## src/rtl/ifu_fetch_queue_if.sv

```systemverilog
// Fetch-queue bus bundle: instruction-memory request/response port
// plus the decoded-side instruction queue head.
interface ifu_fetch_queue_if;
   logic        im_req_valid;
   logic        im_req_ready;
   logic [31:0] im_req_addr;
   logic        im_rsp_valid;
   logic [31:0] im_rsp_data;
   logic        out_valid;
   logic        out_ready;
   logic [31:0] out_instr;
   logic [31:0] out_pc;
   logic [31:0] out_pc4;

   modport master (
      output im_req_valid, im_req_addr,
      input  im_req_ready, im_rsp_valid, im_rsp_data,
      output out_valid, out_instr, out_pc, out_pc4,
      input  out_ready
   );

   modport slave (
      input  im_req_valid, im_req_addr,
      output im_req_ready, im_rsp_valid, im_rsp_data,
      input  out_valid, out_instr, out_pc, out_pc4,
      output out_ready
   );
endinterface

```

## src/rtl/ifu_fetch_queue.sv

```systemverilog
// Fetch unit: single-outstanding word fetches into a PC-tagged queue,
// with internal j/br/jr redirect targets and stale-response dropping.
module ifu_fetch_queue #(
   parameter logic [31:0] RESET_PC = 32'h0000_3000,
   parameter int          QDEPTH   = 4
) (
   input  logic        clk,
   input  logic        reset,
   ifu_fetch_queue_if.master bus,
   input  logic        j_valid,
   input  logic [25:0] j_index,
   input  logic        br_taken,
   input  logic [15:0] br_imm,
   input  logic        jr_valid,
   input  logic [31:0] jr_target,
   input  logic [31:0] redir_base
);
   localparam int AW = $clog2(QDEPTH);
   localparam logic [AW:0] QFULL = (AW+1)'(QDEPTH);

   typedef struct packed {
      logic [31:0] instr;
      logic [31:0] pc;
   } qent_t;

   logic [31:0]   fetch_pc;
   logic [31:0]   req_addr;
   logic [31:0]   pend_pc;
   logic [31:0]   target;
   logic          req_valid;
   logic          outstanding;
   logic          stale;
   logic [AW-1:0] wr_ptr;
   logic [AW-1:0] rd_ptr;
   logic [AW:0]   count;
   qent_t         q [QDEPTH];

   logic redir;
   logic accept;
   logic rsp;
   logic push;
   logic pop;
   logic issue;
   logic pending;

   always_comb begin
      target = jr_target & ~32'd3;
      if (j_valid)
         target = {redir_base[31:28], j_index, 2'b00};
      else if (br_taken)
         target = redir_base + 32'd4
                + {{14{br_imm[15]}}, br_imm, 2'b00};
   end

   assign redir   = j_valid | br_taken | jr_valid;
   assign accept  = req_valid & bus.im_req_ready;
   assign rsp     = bus.im_rsp_valid & outstanding;
   assign push    = rsp & ~stale & ~redir;
   assign pop     = (count != '0) & bus.out_ready & ~redir;
   assign pending = req_valid | (outstanding & ~bus.im_rsp_valid);
   assign issue   = ~req_valid & ~outstanding & ~stale
                  & ~redir & (count < QFULL);

   always_ff @(posedge clk or posedge reset) begin
      if (reset) begin
         fetch_pc    <= RESET_PC;
         req_valid   <= 1'b0;
         req_addr    <= RESET_PC;
         outstanding <= 1'b0;
         stale       <= 1'b0;
         pend_pc     <= '0;
      end else begin
         if (issue) begin
            req_valid <= 1'b1;
            req_addr  <= fetch_pc;
         end else if (accept) begin
            req_valid <= 1'b0;
         end
         if (accept) begin
            outstanding <= 1'b1;
            pend_pc     <= req_addr;
         end else if (rsp) begin
            outstanding <= 1'b0;
         end
         // a stale request's accept must not advance the new stream
         if (redir)
            fetch_pc <= target;
         else if (accept & ~stale)
            fetch_pc <= fetch_pc + 32'd4;
         if (redir & pending)
            stale <= 1'b1;
         else if (rsp)
            stale <= 1'b0;
      end
   end

   always_ff @(posedge clk or posedge reset) begin
      if (reset) begin
         wr_ptr <= '0;
         rd_ptr <= '0;
         count  <= '0;
         for (int i = 0; i < QDEPTH; i++)
            q[i] <= '0;
      end else if (redir) begin
         wr_ptr <= '0;
         rd_ptr <= '0;
         count  <= '0;
      end else begin
         if (push) begin
            q[wr_ptr] <= '{instr: bus.im_rsp_data, pc: pend_pc};
            wr_ptr    <= wr_ptr + 1'b1;
         end
         if (pop)
            rd_ptr <= rd_ptr + 1'b1;
         if (push & ~pop)
            count <= count + 1'b1;
         else if (pop & ~push)
            count <= count - 1'b1;
      end
   end

   assign bus.im_req_valid = req_valid;
   assign bus.im_req_addr  = req_addr;
   assign bus.out_valid    = (count != '0);
   assign bus.out_instr    = q[rd_ptr].instr;
   assign bus.out_pc       = q[rd_ptr].pc;
   assign bus.out_pc4      = q[rd_ptr].pc + 32'd4;
endmodule

```

## src/flat_wrapper.sv

```systemverilog
// flat-port wrapper written by rule: the top's interface ports become plain ports
module ifu_fetch_queue_flat 
#(
   parameter logic [31:0] RESET_PC = 32'h0000_3000,
   parameter int          QDEPTH   = 4
)
  (clk, reset, j_valid, j_index, br_taken, br_imm, jr_valid, jr_target, redir_base, bus_im_req_valid, bus_im_req_addr, bus_im_req_ready, bus_im_rsp_valid, bus_im_rsp_data, bus_out_valid, bus_out_instr, bus_out_pc, bus_out_pc4, bus_out_ready);
  ifu_fetch_queue_if bus_i ();
  input  logic clk;
  input  logic reset;
  input  logic j_valid;
  input  logic [25:0] j_index;
  input  logic br_taken;
  input  logic [15:0] br_imm;
  input  logic jr_valid;
  input  logic [31:0] jr_target;
  input  logic [31:0] redir_base;
  output wire logic [$bits(bus_i.im_req_valid)-1:0] bus_im_req_valid;
  output wire logic [$bits(bus_i.im_req_addr)-1:0] bus_im_req_addr;
  input wire logic [$bits(bus_i.im_req_ready)-1:0] bus_im_req_ready;
  input wire logic [$bits(bus_i.im_rsp_valid)-1:0] bus_im_rsp_valid;
  input wire logic [$bits(bus_i.im_rsp_data)-1:0] bus_im_rsp_data;
  output wire logic [$bits(bus_i.out_valid)-1:0] bus_out_valid;
  output wire logic [$bits(bus_i.out_instr)-1:0] bus_out_instr;
  output wire logic [$bits(bus_i.out_pc)-1:0] bus_out_pc;
  output wire logic [$bits(bus_i.out_pc4)-1:0] bus_out_pc4;
  input wire logic [$bits(bus_i.out_ready)-1:0] bus_out_ready;
  assign bus_im_req_valid = bus_i.im_req_valid;
  assign bus_im_req_addr = bus_i.im_req_addr;
  assign bus_i.im_req_ready = bus_im_req_ready;
  assign bus_i.im_rsp_valid = bus_im_rsp_valid;
  assign bus_i.im_rsp_data = bus_im_rsp_data;
  assign bus_out_valid = bus_i.out_valid;
  assign bus_out_instr = bus_i.out_instr;
  assign bus_out_pc = bus_i.out_pc;
  assign bus_out_pc4 = bus_i.out_pc4;
  assign bus_i.out_ready = bus_out_ready;
  ifu_fetch_queue #(.RESET_PC(RESET_PC), .QDEPTH(QDEPTH)) u_core (.clk(clk), .reset(reset), .bus(bus_i), .j_valid(j_valid), .j_index(j_index), .br_taken(br_taken), .br_imm(br_imm), .jr_valid(jr_valid), .jr_target(jr_target), .redir_base(redir_base));
endmodule
```

## config.mk

```make
export PLATFORM = asap7
export DESIGN_NAME = ifu_fetch_queue_flat
export DESIGN_NICKNAME = d
export VERILOG_FILES = /design/src/rtl/ifu_fetch_queue_if.sv /design/src/rtl/ifu_fetch_queue.sv /design/src/flat_wrapper.sv
export SDC_FILE = /design/constraint.sdc
export NUM_CORES = 1
export LEC_CHECK = 0
export BUFFER_PORTS_ARGS = -buffer_cell BUFx2_ASAP7_75t_R
export CORE_UTILIZATION = 35
export CORNER = TC
export DETAILED_ROUTE_END_ITERATION = 10
export PLACE_DENSITY = 0.62
export REMOVE_ABC_BUFFERS = 1
export SLEW_MARGIN = 20
export SYNTH_ARGS = -nofsm -noshare
export SYNTH_HDL_FRONTEND = slang
export SYNTH_SLANG_ARGS = --single-unit
export TNS_END_PERCENT = 5
```

## constraint.sdc

```tcl
# times in ps, capacitances in fF
create_clock -name clk -period 3640 [get_ports clk]
set_input_delay 364 -clock clk [delete_from_list [all_inputs] [get_ports clk]]
set_output_delay 364 -clock clk [all_outputs]
set_load 2 [all_outputs]
```

# == Yosys cells after proc, flatten, opt, wreduce, memory -nomap -nowiden ==
# Index checks and enable logic that the tools add are counted.
# word_totals
in_bits,146
out_inout_bits,130
romBits,0
latch_bits,0
mem_bits_rw,0
word_cells,88
n_memories,0
regBits,362
# classes
n_lt_le_gt_ge,4
bitwise,27
n_eq_ne,0
add_sub_neg,8
div,0
multipliers,0
reduce_logical,10
muxes,22
shifts,0
# op_table
op,n
256-bit bitwise mux,1
64-bit 2-to-1 mux,3
64-bit binary-select mux with 2-bit select,1
64-bit demux with 2-bit select,1
32-bit 2-to-1 mux,4
"32-bit by 3-bit adder with 32-bit output, second input constant",3
32-bit adder,1
1-bit bitwise AND,15
2-bit nonzero test,6
3-bit 2-to-1 mux,3
2-bit 2-to-1 mux,4
1-bit inverter,7
"3-bit >= comparator, second input constant",2
2-bit inverter with 3-bit output,2
3-bit nonzero test,2
1-bit 2-to-1 mux,5
"2-bit by 1-bit adder with 2-bit output, second input constant",2
"3-bit by 1-bit adder with 3-bit output, second input constant",1
"3-bit by 1-bit < comparator with 1-bit output, second input constant",1
"3-bit < comparator, second input constant",1
1-bit bitwise OR,3
"3-bit by 1-bit subtractor with 3-bit output, second input constant",1
2-bit AND reduction,1
1-bit logical AND,1

# == Depth between registers and ports, before layout ==
# depth
word_depth,9
depth_mapped,12
ltp_nobuf,11

# == Worst setup path before layout ==
# Ideal clock, no wire load.
# synth_timing
path_type,reg2out
startpoint,register u_core.rd_ptr[0]
endpoint,output bus_out_pc4[31]
path_slack_ps,2844.9
t_required_ps,3276.0
arrival_time_ps,431.1
n_path_buf,2
path_stages_with_launch,12
path_cell_list,DFFASRHQNx1 BUFx3 NAND2x1 OA211x2 OA222x2 BUFx2 AND4x1 AND3x1 AND3x1 AND2x2 AND3x1 XOR2x2
# synth_between
elab_chain_len,5
# synth_lines
item,line,text
"start, declared",ifu_fetch_queue.sv:34,logic [AW-1:0] rd_ptr;
"start signal, assigned",ifu_fetch_queue.sv:114,rd_ptr <= rd_ptr + 1'b1;
2-bit inverter with 3-bit output (not written as such),ifu_fetch_queue.sv:127,assign bus.out_pc4 = q[rd_ptr].pc + 32'd4;
64-bit binary-select mux with 2-bit select,ifu_fetch_queue.sv:127,
64-bit 2-to-1 mux (2 in a row),--,
32-bit by 3-bit adder with 32-bit output,ifu_fetch_queue.sv:127,
"end, declared",flat_wrapper.sv:26,output wire logic [$bits(bus_i.out_pc4)-1:0] bus_out_pc4;
# No other way between the ends. The select of a mux whose other input is x is not followed.

# == Final worst setup path ==
# Same ends and word-level chain as after synthesis.

==> key figures <==
Run status
  • Status: complete, no violations

Clock tree
  • Clock-pin slew on the worst setup and hold paths: 17 ps
  • H-tree Lvls: 1
  • Post-CTS Resized: 0
  • CTS tree: built
  • Hold_buf cts: 0
  • # clock sinks: 362
  • # Post-CTS Setup Buffers: 0
  • CTS Root Cell: BUFx8
  • Clock Path Buffers: 3
  • Skew-Pair Late Insertion Delay: 92 ps
  • Num CTS Buffers: 21

Worst setup path
  • Worst Path Class, Setup: reg2out
  • Worst Setup Start Kind: register
  • Flop-to-flop setup slack: 3116 ps
  • Crit path DAT: 800 ps
  • Worst flop-to-flop path endpoint: u_core.fetch_pc[31]
  • Crit path max fanout: 70
  • Reg2reg start: u_core.fetch_pc[2]
  • Crit. End Element: primary output
  • Worst path required time: 3276 ps
  • R2R depth: 9

Drt
  • ANT nets after route: 0
  • Detailed Route WL: between 7000 and 8000 µm
  • DR vias/cell: 7.246
  • Drt pass-1 iters: 4
  • Vias: between 20,000 and 25,000
  • Routed wire length per instance: between 2 and 2.5 µm
  • First DRT Iteration DRCs: between 400 and 500
  • Post-route DRC: 0

STA
  • TNS Setup: 0 ps
  • Setup Skew: 10.39 ps
  • Worst Max-Slew Pin Slew: ~250 ps
  • Crit path time final: 1164 ps
  • Period utilisation layout: 31.98%
  • Final-report setup violation count: 0
  • Fmax: 859.2 MHz
  • RSZ-0062 raised after global routing: no
  • Hold Fails Final Rpt: 0
  • Max transition margin: between 20 and 25%
  • Fin. max-slew vios: 0

Final layout
  • Commonest non-fill, non-tap cells in the layout: DFFASRHQNx1 (362), TIEHIx1 (362), NAND2x1 (307), OA21x2 (273), BUFx2 (273)
  • Synth-to-layout area growth: 12.61%
  • Fillers: 4,508
  • Final std cells w/o fill: 3,103
  • Antenna diodes: 0
  • Share of layout cells above drive strength 1: roughly two fifths
  • Nets: 2,958

Min path
  • HP Start: u_core.bus.im_req_valid
  • Hold path cells: 1
  • WHS Endpoint: u_core.bus.im_req_valid
  • Worst min path class: reg2reg

Power
  • Tot Pwr: 337.7 µW
  • Pleak: 312.9 nW
  • VDD IR-drop max: 0.4671 mV
  • Power Density: 921.8 nW/µm²

Synth
  • Dominant cells by area after synthesis: DFFASRHQNx1 (42%), OA21x2 (8.6%), NAND2x1 (8.3%)
  • Synth Register Bits: 362
  • Avg Cell Area, Syn: 0.1392 µm²
  • Ys async rst share: between 90% and 100%
  • Top-area cell type share of the netlist area: 42.19%
  • Post-Syn Instances: 2,337
  • Post-synth cell types: 44
  • Post-synthesis sequential area ratio: around 42%
  • Largest area contributor in the synthesized netlist: DFFASRHQNx1
  • Netlist Area Pre-Place: 325.3 µm²
  • Synth Flop Type: DFFASRHQNx1
  • Synth Warn #: 1

Floorplanning
  • Initial Utilization: 35.32%
  • Die X: 32.49 µm
  • Die area: 1055 µm²
  • Core area: 921.0 µm²
  • Die Ht: 32.49 µm
  • Std cell rows: 112
  • I/O Pins: ~280

Placement
  • Final GP Congestion: around 0.54
  • IO buf count: about 270
  • Post-DP HPWL: roughly 5000 µm
  • Placed instance count: 3,063

Global route
  • M4 Use GR: 1.840%
  • Gr usage total: ~8.4%
  • Gr ovfl total: 0
  • M3 Use GR: 17.23%
  • First-pass GRT wire length: 11,270 µm
  • M2 Use GR: about a fifth
  • Grt peak-use layer: M2
  • Largest net degree at the start of global routing: 129
  • Vias in the first global route: 19,770

Flow run
  • Max_cap viols: 0
report_power, final:
part           total (mW)  leakage, nW  switching [mW]  internal (mW)
logic               0.114          233          0.0557         0.0577
registers           0.137         67.4          0.0188          0.118
clock network      0.0870         12.6          0.0420         0.0449
total               0.338          313           0.117          0.221
Yosys cell counts (all sizes together), types with 57 or more instances:
cell type    n
OA211      104
OAI21       68
AND2       144
XNOR2       57
DFFASRHQN  362
BUF        212
AO21       121
OR2        109
OA21       273
NAND2      307
AOI21      109
INV        171
metrics by stage:
stage               hold WS, ps  setup WS, ps  util, %  area, µm²
floorplan                 57.11          1637        -      325.5
global placement          59.04          2606    38.67      356.1
CTS                       58.81          2503    39.56      364.4
detailed placement        59.25          2605    38.67      356.1
finish                    58.35          2476    39.77      366.3
global route              60.76          2453    39.77      366.3
flip-flops by register name, indices dropped and copies added, names as in the netlist:
name                     cells
u_core.pend_pc              32
u_core.bus.im_req_addr      32
u_core.fetch_pc             32
u_core.wr_ptr                2
u_core.bus.im_req_valid      1
u_core.q                   256
u_core.outstanding           1
u_core.stale                 1
u_core.count                 3
u_core.rd_ptr                2
area by class of cell:
class | count | area (µm²) | share of cell area (%)
Inverter | 171 | 7.567 | 2.066
Timing Repair Buffer | 301 | 24.33 | 6.643
Tie cell | 362 | 15.83 | 4.323
Sequential cell | 362 | 137.2 | 37.46
Multi-Input combinational cell | 1591 | 164.9 | 45.02
Clock buffer | 28 | 7.640 | 2.086
Clock inverter | 7 | 0.5978 | 0.1632
Tap cell | 281 | 8.194 | 2.237
critical path: stages (launching register included):
cell and delay (ps):
DFFASRHQNx1 112, BUFx6f 49, BUFx24 37, BUFx24 48
BUFx3 83, OR2x2 45, OAI21x1 9, AO21x1 37
AND3x1 58, AND3x1 48, AND2x2 31, AND3x1 32
XOR2x2 29, BUFx2 21
cell families after synthesis:
kind of cell             count (synthesis)  share of synthesized area [%]
AO/OA/AOI/OAI                          743                          25.13
AND/OR/NAND/NOR                        740                          20.29
buffers and inverters                  383                          7.104
flip-flops                             362                          42.19
XOR/XNOR                                98                          4.832
adder cells (fa/ha/maj)                 10                         0.4482
other                                    1                        0.01345
how the worst max path moves through the flow:
| stage | from | end | slack (ps) |
|---|---|---|---|
| after floorplan | u_core.rd_ptr[0] | bus_out_pc4[31] | 1637 |
| after detailed placement | u_core.rd_ptr[0] | bus_out_pc4[31] | 2605 |
| after global placement | u_core.rd_ptr[0] | bus_out_pc4[31] | 2606 |
| after global routing | u_core.rd_ptr[0] | bus_out_pc4[31] | 2453 |
| after CTS | u_core.rd_ptr[0] | bus_out_pc4[31] | 2503 |
| final | u_core.rd_ptr[0] | bus_out_pc4[31] | 2476 |
metal layers:
layer	up-vias	wire length [µm]	share of wire [%]
M1	8394	-	-
M2	12840	3023	40
M3	1079	3691	49
M4	170	638	8.5
M5	0	189	2.5
M6	0	0	0
M7	-	0	0
Power figures use the tool's default switching activity.
